### src/rtl/edge_mon_pkg.sv
`default_nettype none
// ============================================================================
// Module      : edge_mon_pkg
// Description : Shared types, parameter bounds and edge-match helper for the
//               edge event monitor.
// Revision    : 1.0 - initial release
// ============================================================================
package edge_mon_pkg;

    // Per-channel edge selection, two bits per channel on the mode bus.
    typedef enum logic [1:0] {
        MODE_OFF  = 2'b00,
        MODE_RISE = 2'b01,
        MODE_FALL = 2'b10,
        MODE_BOTH = 2'b11
    } edge_mode_e;

    // Legal parameter ranges.
    localparam int c_num_ch_min      = 1;
    localparam int c_num_ch_max      = 32;
    localparam int c_cnt_w_min       = 2;
    localparam int c_cnt_w_max       = 16;
    localparam int c_sync_stages_min = 0;
    localparam int c_sync_stages_max = 3;

    // Priming counter must hold c_sync_stages_max + 1.
    localparam int c_prime_w = 3;

    // True when a detected rise/fall is one the selected mode listens for.
    function automatic logic edge_match(input edge_mode_e m, input logic rise, input logic fall);
        return (rise && (m == MODE_RISE || m == MODE_BOTH)) ||
               (fall && (m == MODE_FALL || m == MODE_BOTH));
    endfunction

endpackage
`default_nettype wire

### src/rtl/edge_mon_chan.sv
`default_nettype none
// ============================================================================
// Module      : edge_mon_chan
// Description : One monitored channel: input synchroniser, edge detector with
//               post-reset priming, qualification, sticky pending flag and
//               saturating event counter.
// Revision    : 1.0 - initial release
// ============================================================================
module edge_mon_chan
    import edge_mon_pkg::*;
#(
    parameter int CNT_W       = 8,
    parameter int SYNC_STAGES = 2
) (
    input  logic             clk,
    input  logic             reset,
    input  logic             sig_in,
    input  logic             qual_en,
    input  edge_mode_e       mode,
    input  logic             ack,
    input  logic             cnt_clr,
    output logic             event_pulse,
    output logic             event_pending,
    output logic [CNT_W-1:0] event_cnt
);

    localparam logic [c_prime_w-1:0] c_prime_init = c_prime_w'(SYNC_STAGES + 1);
    localparam logic [CNT_W-1:0]     c_cnt_max    = {CNT_W{1'b1}};

    logic                 w_sync;
    logic                 w_primed;
    logic                 w_accept;
    logic [c_prime_w-1:0] r_prime;
    logic                 r_prev;
    logic                 r_rise;
    logic                 r_fall;
    logic                 r_pulse;
    logic                 r_pending;
    logic [CNT_W-1:0]     r_cnt;

    generate
        if (SYNC_STAGES > 0) begin : g_sync
            logic [SYNC_STAGES-1:0] r_sync;

            // Shift the raw level through the synchroniser chain.
            always_ff @(posedge clk) begin
                if (reset) begin
                    r_sync <= '0;
                end else begin
                    r_sync[0] <= sig_in;
                    for (int i = 1; i < SYNC_STAGES; i++) begin
                        r_sync[i] <= r_sync[i-1];
                    end
                end
            end

            assign w_sync = r_sync[SYNC_STAGES-1];
        end else begin : g_nosync
            assign w_sync = sig_in;
        end
    endgenerate

    // Edges are ignored until the synchroniser and prev hold post-reset data,
    // so a level held high through reset is not mistaken for a rise.
    assign w_primed = (r_prime == '0);

    // Priming countdown, prev tracking and registered raw edge detection;
    // prev follows the sync output every cycle independent of mode/qualifier.
    always_ff @(posedge clk) begin
        if (reset) begin
            r_prime <= c_prime_init;
            r_prev  <= 1'b0;
            r_rise  <= 1'b0;
            r_fall  <= 1'b0;
        end else begin
            if (!w_primed) begin
                r_prime <= r_prime - 1'b1;
            end
            r_prev <= w_sync;
            r_rise <= w_primed &  w_sync & ~r_prev;
            r_fall <= w_primed & ~w_sync &  r_prev;
        end
    end

    // Mode and qualifier are applied combinationally, so a change acts at once
    // and an unqualified edge is simply lost.
    assign w_accept = edge_match(mode, r_rise, r_fall) & qual_en;

    // Event strobe, sticky pending (new event beats ack) and saturating count
    // (a clear coinciding with an event leaves a count of one).
    always_ff @(posedge clk) begin
        if (reset) begin
            r_pulse   <= 1'b0;
            r_pending <= 1'b0;
            r_cnt     <= '0;
        end else begin
            r_pulse   <= w_accept;
            r_pending <= w_accept | (r_pending & ~ack);
            if (cnt_clr) begin
                r_cnt <= w_accept ? CNT_W'(1) : '0;
            end else if (w_accept && (r_cnt != c_cnt_max)) begin
                r_cnt <= r_cnt + 1'b1;
            end
        end
    end

    assign event_pulse   = r_pulse;
    assign event_pending = r_pending;
    assign event_cnt     = r_cnt;

endmodule
`default_nettype wire

### src/rtl/edge_event_monitor.sv
`default_nettype none
// ============================================================================
// Module      : edge_event_monitor
// Description : Multi-channel edge event monitor; replicates edge_mon_chan per
//               channel and ORs masked pending flags into one interrupt.
// Revision    : 1.0 - initial release
// ============================================================================
module edge_event_monitor
    import edge_mon_pkg::*;
#(
    parameter int NUM_CH      = 4,
    parameter int CNT_W       = 8,
    parameter int SYNC_STAGES = 2
) (
    input  logic                    clk,
    input  logic                    reset,
    input  logic [NUM_CH-1:0]       sig_in,
    input  logic [NUM_CH-1:0]       qual_en,
    input  logic [2*NUM_CH-1:0]     mode,
    input  logic [NUM_CH-1:0]       ack,
    input  logic [NUM_CH-1:0]       cnt_clr,
    input  logic [NUM_CH-1:0]       irq_mask,
    output logic [NUM_CH-1:0]       event_pulse,
    output logic [NUM_CH-1:0]       event_pending,
    output logic [NUM_CH*CNT_W-1:0] event_cnt,
    output logic                    irq
);

    generate
        if (NUM_CH < c_num_ch_min || NUM_CH > c_num_ch_max ||
            CNT_W < c_cnt_w_min || CNT_W > c_cnt_w_max ||
            SYNC_STAGES < c_sync_stages_min || SYNC_STAGES > c_sync_stages_max) begin : g_bad_params
            $error("edge_event_monitor: parameter out of range");
        end

        for (genvar g = 0; g < NUM_CH; g++) begin : g_chan
            edge_mon_chan #(
                .CNT_W       (CNT_W),
                .SYNC_STAGES (SYNC_STAGES)
            ) u_chan (
                .clk           (clk),
                .reset         (reset),
                .sig_in        (sig_in[g]),
                .qual_en       (qual_en[g]),
                .mode          (edge_mode_e'(mode[2*g +: 2])),
                .ack           (ack[g]),
                .cnt_clr       (cnt_clr[g]),
                .event_pulse   (event_pulse[g]),
                .event_pending (event_pending[g]),
                .event_cnt     (event_cnt[g*CNT_W +: CNT_W])
            );
        end
    endgenerate

    // Interrupt is a pure function of registered pending flags and the mask.
    assign irq = |(event_pending & irq_mask);

endmodule
`default_nettype wire

### config.mk
export PLATFORM = asap7
export DESIGN_NAME = edge_event_monitor
export DESIGN_NICKNAME = d
export VERILOG_FILES = /design/src/rtl/edge_mon_pkg.sv /design/src/rtl/edge_mon_chan.sv /design/src/rtl/edge_event_monitor.sv
export SDC_FILE = /design/constraint.sdc
export NUM_CORES = 1
export LEC_CHECK = 0
export BUFFER_PORTS_ARGS = -buffer_cell BUFx2_ASAP7_75t_R
export CAP_MARGIN = 25
export CORE_MARGIN = 1.5
export CORE_UTILIZATION = 45
export CORNER = WC
export CTS_CLUSTER_SIZE = 30
export DETAILED_ROUTE_END_ITERATION = 7
export GPL_TIMING_DRIVEN = 0
export PLACE_DENSITY = 0.69
export SYNTH_ARGS = -nofsm -noshare
export SYNTH_HDL_FRONTEND = slang
export SYNTH_SLANG_ARGS = --single-unit
### constraint.sdc
# times in ps, capacitances in fF
create_clock -name clk -period 840 [get_ports clk]
set_input_delay 126 -clock clk [delete_from_list [all_inputs] [get_ports clk]]
set_output_delay 126 -clock clk [all_outputs]
set_load 5 [all_outputs]
# [Word-level counts from Yosys, hierarchy flattened]
# Index checks and enable logic that the tools add are counted.
[classes] addsub=8 n_eq_ne=16 mux=12 bitwise=41 n_reduce_logical=33
[op_table] op="$mux 8" n=8
[op_table] op="$add 8x1->8 const B" n=4
[op_table] op="$ne 8x8->1 const B" n=4
[op_table] op="$and 1x1->1" n=24
[op_table] op="$eq 2x2->1 const B" n=8
[op_table] op="$logic_and 1x1->1" n=12
[op_table] op="$logic_not 3->1" n=4
[op_table] op="$logic_or 1x1->1" n=12
[op_table] op="$not 1->1" n=12
[op_table] op="$sub 3x1->3 const B" n=4
[op_table] op="$eq 2x1->1 const B" n=4
[op_table] op="$reduce_bool 2->1" n=4
[op_table] op="$and 4x4->4" n=1
[op_table] op="$mux 1" n=4
[op_table] op="$or 1x1->1" n=4
[op_table] op="$reduce_or 4->1" n=1
[totals] reg_bits=72 input_bits=30 output_inout_bits=41

# [Logic depth before layout (Yosys ltp)]
# Gate-level depths: netlist of the first run.
[logic_depth] ltp_word=8 ltp_mapped=6 mapped_depth_nobuf=5

# [Hierarchy]
# Synthesis of the first run repeated with hierarchy kept, for this count alone.
[unflattened] hier_cells=338 area_unflattened_um2=43.667
[modules_own_cells] module="edge_mon_chan" instances=4 cells_per_inst=84 area_each_um2=10.848 seq_area_each_um2=5.249
[modules_own_cells] module="edge_event_monitor" instances=1 cells_per_inst=2 area_each_um2=0.277 seq_area_each_um2=0.000

# [Least setup slack after synthesis of the first run]
# OpenSTA, ideal clock, no wires.
[synth_path] path_kind="register to register" from="register g_chan[3].u_chan.r_cnt[0]" to="register g_chan[3].u_chan.r_cnt[6]" arrival_time_ps=381.8 t_required_ps=810.7 slack_ps=428.9 path_stages_with_launch=7 path_buffers=1 path_cell_list="DFFHQNx1 > OR5x2 > OR4x1 > AND3x1 > BUFx6f > NAND3x2 > AND3x2"
[synth_via] elab_chain_len=3 word_cells_on_any_way=6 classes_between="add/sub: 1; eq/ne: 1; mux: 2; reduce/logical: 2"
[synth_lines] element="start, declared" line_no="edge_mon_chan.sv:39" text="logic [CNT_W-1:0] r_cnt;"
[synth_lines] element="start signal, assigned" line_no="edge_mon_chan.sv:100" text="r_cnt <= w_accept ? CNT_W'(1) : '0;"
[synth_lines] element="start signal, assigned" line_no="edge_mon_chan.sv:102" text="r_cnt <= r_cnt + 1'b1;"
[synth_lines] element="$add 8x1->8 / $ne 8x8->1 (equally long branches)" line_no="edge_mon_chan.sv:102, edge_mon_chan.sv:101"
[synth_lines] element="$mux 8 / $logic_and 1x1->1 (equally long branches)" line_no="edge_mon_chan.sv:101" text="end else if (w_accept && (r_cnt != c_cnt_max)) begin"
[synth_lines] element="$mux 8 / $reduce_bool 2->1 (equally long branches)"
# Parallel ways exist; a longest one is shown, timed or not. The select of a mux whose other input is x is not followed.
# A chain may end at the register's enable or synchronous reset.

# [Worst setup path after layout of the first run]
[layout_path] from="register g_chan[3].u_chan.r_pending" to="output irq"
[layout_via] elab_chain_len=2
[layout_lines] element="start, declared" line_no="edge_mon_chan.sv:38" text="logic r_pending;"
[layout_lines] element="start signal, assigned" line_no="edge_mon_chan.sv:98" text="r_pending <= w_accept | (r_pending & ~ack);"
[layout_lines] element="$and 4x4->4" line_no="edge_event_monitor.sv:56" text="assign irq = |(event_pending & irq_mask);"
[layout_lines] element="$reduce_or 4->1" line_no="edge_event_monitor.sv:56"
[layout_lines] element="end, declared" line_no="edge_event_monitor.sv:26" text="output logic irq"
# No other way between the ends.

==> results of run 1 <==
-- through the flow --
stage          instances  utilization (%)  area (µm²)
6_report             501            54.99       52.82
5_1_grt              501            54.99       52.82
4_1_cts              501            54.99       52.82
3_5_place_dp         485            53.42       51.31
3_3_place_gp         485            53.42       51.31
2_1_floorplan        344                -       44.18
-- placed cells by master (no fill, tap or decap), drive strengths merged --
cell / count
OR2: 1
AND5: 3
AND3: 40
BUF: 101
DFFHQN: 72
AOI211: 5
AO221: 1
OR4: 5
NAND3: 1
XNOR2: 4
NAND2: 16
OR3: 9
AOI221: 1
NOR2: 27
AO21: 16
AND2: 9
AOI21: 12
OA21: 13
OAI21: 3
NOR3: 1
AO22: 6
INV: 70
AND4: 9
OR5: 4
-- worst max-delay path, delay by kind of cell (launching register included) --
family,cells,cell delay (ps)
flip-flops,1,91
AO/OA/AOI/OAI,2,86
buffers and inverters,2,64
-- cells by family (layout without fill, tap and decap cells) --
family	count (synthesis)	in the layout	share of synthesized area (%)
flip-flops	72	72	47.52
XOR/XNOR	4	4	1.485
buffers and inverters	86	171	9.901
AO/OA/AOI/OAI	57	57	14.72
AND/OR/NAND/NOR	125	125	26.37
-- metal layers --
metal  global-route usage (%)  share of wire, %
M6                          0                 0
M3                      11.72                46
M4                      2.035               6.8
M7                          0                 0
M5                      2.511               4.4
M2                      13.31                43
-- final cells by class --
cell class                      count  area share (%)
Tap cell                           72           3.975
Clock buffer                       15           2.733
Clock inverter                      1          0.1380
Timing Repair Buffer               69           9.523
Inverter                           69           5.714
Sequential cell                    72           39.75
Buffer                             17           2.567
Multi-Input combinational cell    186           35.61
-- sequential cells by signal, summed over array words and instances (netlist names) --
register and count:
g_chan.u_chan.r_rise 4, g_chan.u_chan.event_cnt 32, g_chan.u_chan.g_sync.r_sync 8, g_chan.u_chan.event_pulse 4, g_chan.u_chan.r_prime 12, g_chan.u_chan.r_fall 4, g_chan.u_chan.event_pending 4, g_chan.u_chan.r_prev 4
-- where the power goes --
group          total (mW)  switching, mW  internal [mW]
sequential         0.0823        0.00155         0.0806
clock              0.0481         0.0263         0.0217
combinational     0.00721        0.00352        0.00322
total               0.138         0.0314          0.106
-- worst paths after layout --
| path | slack [ps] | to |
|---|---|---|
| hold / removal | 46 | g_chan[3].u_chan.event_cnt[7] |
| setup reg to reg | 406 | g_chan[3].u_chan.event_cnt[6] |
| setup / recovery | 377 | irq |
| hold reg to reg | 64 | g_chan[0].u_chan.g_sync.r_sync[1] |
==> out/metrics.csv, run 1 <==
metric,value,unit
DR WL M4,54,µm
# H-tree levels,3,
largest area contributor in the netlist,DFFHQNx1,
critical path's slowest cell,DFFHQNx1,
worst setup margin,377.2,ps
die span in x,12.91,µm
total congestion overflow,0,
share of the synthesized area in the top cell type,47.52,%
clk slew on worst S/H paths,54,ps
M3 wire len,366,µm
status,finished clean,
Area Growth Syn to Fin,19.57,%
Setup crit end kind,primary output,
max incr delay on CP,91,ps
# rows,36,
root buf cell,BUFx2,
"Cell Area, Synth",44.18,µm²
largest net degree at the start of global routing,12,
Post-DRT Antenna Nets,0,
Buffers on Ports,69,
Pwr Density,2605,nW/µm²
top-count cell post-synth,DFFHQNx1,
Syn Inst Count,344,
Worst Reg-to-Reg Cells,6,
Hold Crit Depth,2,
worst-path fanout max,2,
die area,166.6,µm²
Final Hold Viols,0,
Pre-antenna DRT Iters,3,
DRC Markers,0,
f_max,2.161,GHz
n_diodes,0,
unrepaired setup endpoints after global routing,false,
Core Area,96.05,µm²
CP Launch Point,g_chan[3].u_chan.event_pending,
Synth warnings,1,
"Distinct cells, synth",30,
post-cts sizing count,0,
hold_buf cts,0,
largest cells by area after synthesis,"DFFHQNx1 (48%), AND3x1 (7.7%), INVx1 (6.8%), NOR2x1 (5.3%), AO21x1 (3.2%)",
fill count,505,
post-placement setup slack,414.1,ps
Synth Area per Inst,0.1284,µm²
Tcrit/Tclk final,55.10,%
Fin Setup TNS,0,ps
total power,137.6,µW
Worst VDD drop,0.7786,mV
Worst-Skew Late Latency,96,ps
"Setup Fix Bufs, Post-CTS",0,
drt wl/cell,1.597,µm
Synthesized Nets,374,
Total Routed Length,800,µm
Initial Util,45.99,%
first-pass GRT wire length,1314,µm
Die H,12.91,µm
post-synthesis async set-or-reset flop share,0,%
Worst Path Required,714,ps
crit-path cells,"INVx1, AO22x1, AO221x1, BUFx2",
"Seq/Total Area, Yosys",47.52,%
vias in the first global route,3004,
max-cap viol count,0,
buffer levels on the longest clock path,2,
Avg Vias per Cell,6.042,
I/O Pins,71,
Yosys reg bits,72,
Worst R2R Start,g_chan[3].u_chan.event_cnt[0],
share of layout cells above drive strength 1,30.77,%
global-route usage over all layers,6.036,%
Pleak,676.4,nW
Max Slew Vio Count,0,
Worst EP arrival,337,ps
kind of critical path,reg2out,
Hold Startpoint,cnt_clr[3],
First DRT Iteration DRCs,82,
slew margin rel.,69.33,%
final setup fails,0,
register area,21.00,µm²
CTS tree,built,
number of buffers created by CTS,9,
worst slew pin tran,98.14,ps
clock sink count,72,
Placer Congestion,0.5142,
crit path time final,462.8,ps
Worst Setup Start Kind,register,
"Top FF cell, synth",DFFHQNx1,
DP Wirelength,625.3,µm
Commonest cells post-synth,"DFFHQNx1 (72), INVx1 (69), AND3x1 (39), NOR2x1 (27)",
HP Class,in2reg,
Nets,454,
Worst Skew,10.71,ps
multi-input logic area,18.81,µm²
wire length on M2,344,µm
worst hold margin,46.47,ps
Vias,3027,
Note: power is estimated with default switching activity, not from simulation.
==> run 2, diff against run 1 <==
- PLACE_DENSITY: 0.69 -> 0.71
- clock period: 840 -> 410 ps (I/O delays scaled with it)
==> out/metrics.csv, run 2 (synthesized netlist as in run 1, its figures left out) <==
metric,value,unit
Post-DRT Antenna Nets,0,
crit-path cells,"OR5x2, OR4x1, AND3x1, BUFx6f, NAND3x2, AND3x2",
Levels on crit path,6,
Vias,3193,
CP Launch Point,g_chan[3].u_chan.event_cnt[2],
Nets,494,
# rows,36,
Worst EP arrival,473,ps
multi-input logic area,18.81,µm²
clk slew on worst S/H paths,53,ps
critical path endpoint,g_chan[3].u_chan.event_cnt[6],
DRC Markers,0,
placed insts,485,
max incr delay on CP,94,ps
DP Wirelength,617.9,µm
die area,166.6,µm²
global-route usage over all layers,6.013,%
Initial Util,45.99,%
Worst-Skew Late Latency,93,ps
slew margin rel.,70.02,%
Fin Setup TNS,0,ps
HP Class,in2reg,
fill count,510,
Final Non-Filler Cells,540,
Core Area,96.05,µm²
buffer levels on the longest clock path,2,
n_diodes,0,
register area,21.00,µm²
clock sink count,72,
placed cell areas,51.31,µm²
worst-path fanout max,8,
CTS tree,built,
CP top delay family,simple AND/OR/NAND/NOR gates,
Worst R2R Start,g_chan[3].u_chan.event_cnt[2],
post-layout util,58.39,%
Total Routed Length,824,µm
share of layout cells above drive strength 1,36.54,%
crit path time final,401.9,ps
critical path's slowest cell,DFFHQNx1,
Setup crit end kind,register,
worst setup margin,8.083,ps
total congestion overflow,0,
"commonest non-fill, non-tap cell in the layout",BUFx2,
Worst Setup Start Kind,register,
kind of critical path,reg2reg,
status,finished clean,
f_max,2.488,GHz
Pwr Density,5227,nW/µm²
first-pass GRT wire length,1323,µm
I/O Pins,71,
Worst Reg-to-Reg Cells,6,
FF-to-FF End,g_chan[3].u_chan.event_cnt[6],
# H-tree levels,3,
Worst VDD drop,1.839,mV
Tcrit/Tclk final,98.03,%
Pleak,743.5,nW
Placer Congestion,0.5044,
worst slew pin tran,95.93,ps
drt wl/cell,1.526,µm
Max Slew Vio Count,0,
vias in the first global route,3002,
max FFs per register,32,
max-cap viol count,0,
Final Hold Viols,0,
Hold Startpoint,sig_in[3],
final setup fails,0,
r2r setup slk,8,ps
post-placement setup slack,-13.30,ps
largest net degree at the start of global routing,12,
Area Growth Syn to Fin,26.96,%
Pre-antenna DRT Iters,2,
die span in x,12.91,µm
Worst Path Required,481,ps
Buffers on Ports,69,
Die H,12.91,µm
First DRT Iteration DRCs,58,
root buf cell,BUFx2,
Worst Path Buf+Inv,1,
number of buffers created by CTS,9,
Avg Vias per Cell,5.913,
fin area,56.09,µm²
Worst Skew,9.813,ps
"commonest non-fill, non-tap cells in the layout","BUFx2 (130), DFFHQNx1 (72), INVx1 (69), AND3x1 (39), NOR2x1 (27)",
[run 2: timing repair]
| action | 4_1_cts | 5_1_grt |
|---|---|---|
| pin swaps | 2 | 9 |
| endpoints found under the hold margin | 12 | 3 |
| setup endpoints to repair | 11 | 10 |
| hold buffers | 12 | 3 |
| resized for setup | 0 | 4 |
| setup buffers | 15 | 10 |
[run 2: metal layers]
metal	wire (µm)	vias up	global-route usage, %
M7	0	-	0
M6	0	0	0
M5	40	0	2.634
M4	51	46	1.843
M3	380	130	11.39
M2	351	1660	13.63
M1	-	1357	-
[run 2: power by group]
group	leakage, nW	total, mW	internal [mW]	switching [mW]
clock	29.2	0.109	0.0560	0.0525
combinational	525	0.0162	0.00805	0.00759
sequential	189	0.168	0.165	0.00322
total	744	0.293	0.229	0.0633
[run 2: area by class of cell]
class,count,area share [%]
Clock buffer,15,3.041
Inverter,69,5.381
Multi-Input combinational cell,186,33.53
Buffer,17,2.677
Tap cell,72,3.743
Sequential cell,72,37.43
Timing Repair Buffer,109,14.19
[run 2: worst register-to-register path, delay by kind of cell (launching register included)]
| kind | cells | stage delay (ps) |
|---|---|---|
| buffers and inverters | 1 | 34 |
| flip-flops | 1 | 94 |
| AND/OR/NAND/NOR | 5 | 252 |
[run 2: how the worst min path moves through the flow]
stage                                             end  cells past startpoint
CTS                    g_chan[1].u_chan.event_pending                      3
floorplan               g_chan[3].u_chan.event_cnt[7]                      1
global placement    g_chan[3].u_chan.g_sync.r_sync[1]                      1
detailed placement  g_chan[0].u_chan.g_sync.r_sync[1]                      1
finish              g_chan[3].u_chan.g_sync.r_sync[0]                      3
global route        g_chan[3].u_chan.g_sync.r_sync[0]                      3
[run 2: stage by stage]
step	power (mW)	hold slack [ps]
3_5_place_dp	0.1897	72.41
2_1_floorplan	0.1835	54.50
6_report	0.2932	14.53
5_1_grt	0.3022	5.515
3_3_place_gp	0.1895	72.20
4_1_cts	0.2942	0.2092
==> run 3, diff against run 2 <==
- PLACE_DENSITY: 0.71 -> 0.83
==> out/metrics.csv, run 3 (synthesized netlist as in run 1, its figures left out) <==
metric,value,unit
Worst-Skew Late Latency,97,ps
Worst Path Required,483,ps
placed insts,485,
Post-DRT Antenna Nets,0,
# rows,36,
buffer levels on the longest clock path,2,
Pre-antenna DRT Iters,3,
Fin Setup TNS,0,ps
Worst VDD drop,2.308,mV
Placer Congestion,0.5184,
Avg Vias per Cell,6.011,
largest net degree at the start of global routing,13,
Worst Setup Start Kind,register,
status,finished clean,
die span in x,12.91,µm
number of buffers created by CTS,9,
unrepaired setup endpoints after global routing,true,
r2r setup slk,6,ps
clock sink count,72,
max FFs per register,32,
# H-tree levels,3,
CTS tree,built,
root buf cell,BUFx2,
first-pass GRT wire length,1365,µm
total congestion overflow,0,
share of layout cells above drive strength 1,36.62,%
n_diodes,0,
Total Routed Length,842,µm
drt wl/cell,1.562,µm
First DRT Iteration DRCs,79,
final setup fails,0,
slew margin rel.,71.13,%
clk slew on worst S/H paths,54,ps
die area,166.6,µm²
crit path time final,404.0,ps
Tcrit/Tclk final,98.53,%
"commonest non-fill, non-tap cell in the layout",BUFx2,
worst-path fanout max,8,
Area Growth Syn to Fin,27.36,%
vias in the first global route,3147,
"commonest non-fill, non-tap cells in the layout","BUFx2 (128), DFFHQNx1 (72), INVx1 (69), AND3x1 (39), NOR2x1 (27)",
Worst Skew,12.43,ps
f_max,2.475,GHz
kind of critical path,reg2reg,
Pwr Density,5462,nW/µm²
Core Area,96.05,µm²
I/O Pins,71,
Pleak,746.7,nW
Final Non-Filler Cells,539,
DRC Markers,0,
Vias,3240,
Final Hold Viols,0,
Setup crit end kind,register,
max-cap viol count,0,
Die H,12.91,µm
Buffers on Ports,69,
global-route usage over all layers,6.198,%
post-layout util,58.58,%
Worst EP arrival,477,ps
Max Slew Vio Count,0,
DP Wirelength,628.2,µm
worst slew pin tran,92.38,ps
HP Class,in2reg,
Initial Util,45.99,%
Nets,492,
run 3: power by group:
part / switching (mW) / leakage (nW) / internal [mW]
clock: 0.0572 / 35.1 / 0.0654
sequential: 0.00324 / 189 / 0.165
combinational: 0.00757 / 523 / 0.00805
total: 0.0680 / 747 / 0.239
run 3: what timing repair did:
item                                    in CTS  in global routing
endpoints found under the setup margin      17                 18
cloned                                       0                  0
pin swaps                                    1                 13
setup buffers                               12                 11
hold buffers                                15                  0
gates resized for setup                      0                  5
endpoints found under the hold margin       14                  0
run 3: worst paths after layout:
kind / start / to / depth (start not counted)
setup / recovery: g_chan[3].u_chan.event_cnt[4] / g_chan[3].u_chan.event_cnt[0] / 6
hold / removal: sig_in[1] / g_chan[1].u_chan.g_sync.r_sync[0] / 3
setup reg to reg: g_chan[3].u_chan.event_cnt[4] / g_chan[3].u_chan.event_cnt[0] / 6
hold reg to reg: g_chan[1].u_chan.g_sync.r_sync[0] / g_chan[1].u_chan.g_sync.r_sync[1] / 1
run 3: layout make-up:
type | count | area [µm²]
fillers | 486 | 39.79
flip-flops and latches | 72 | 21.00
multi-input cells | 186 | 18.87
repair buffers | 107 | 7.815
inverters | 69 | 3.018
well taps | 72 | 2.100
clock buffers | 14 | 1.823
plain buffers | 17 | 1.502
clock inverters | 2 | 0.1458
run 3: worst max-delay path, cell delays in order (launching register included):
cell      delay [ps]
DFFHQNx1          90
OR5x2             97
OR4x1             67
AND3x1            31
BUFx6f            33
OR3x1             46
AOI21x1           19
run 3: per-stage QoR:
stage,total power [mW],instance area [µm²],hold slack (ps),setup slack (ps)
floorplan,0.1835,44.18,54.50,0.4247
global placement,0.1893,51.31,71.88,-10.21
detailed placement,0.1897,51.31,72.13,-14.49
CTS,0.3086,55.24,11.43,-1.586
global route,0.3158,56.26,3.337,-6.056
finish,0.3073,56.26,15.00,6.010
run 3: layer usage:
layer / global-route usage [%] / wire [µm] / vias to the layer above
M1: - / - / 1354
M2: 13.50 / 333 / 1666
M3: 12.62 / 421 / 168
M4: 1.867 / 57 / 50
M5: 2.191 / 30 / 2
M6: 0 / 0 / 0
M7: 0 / 0 / -
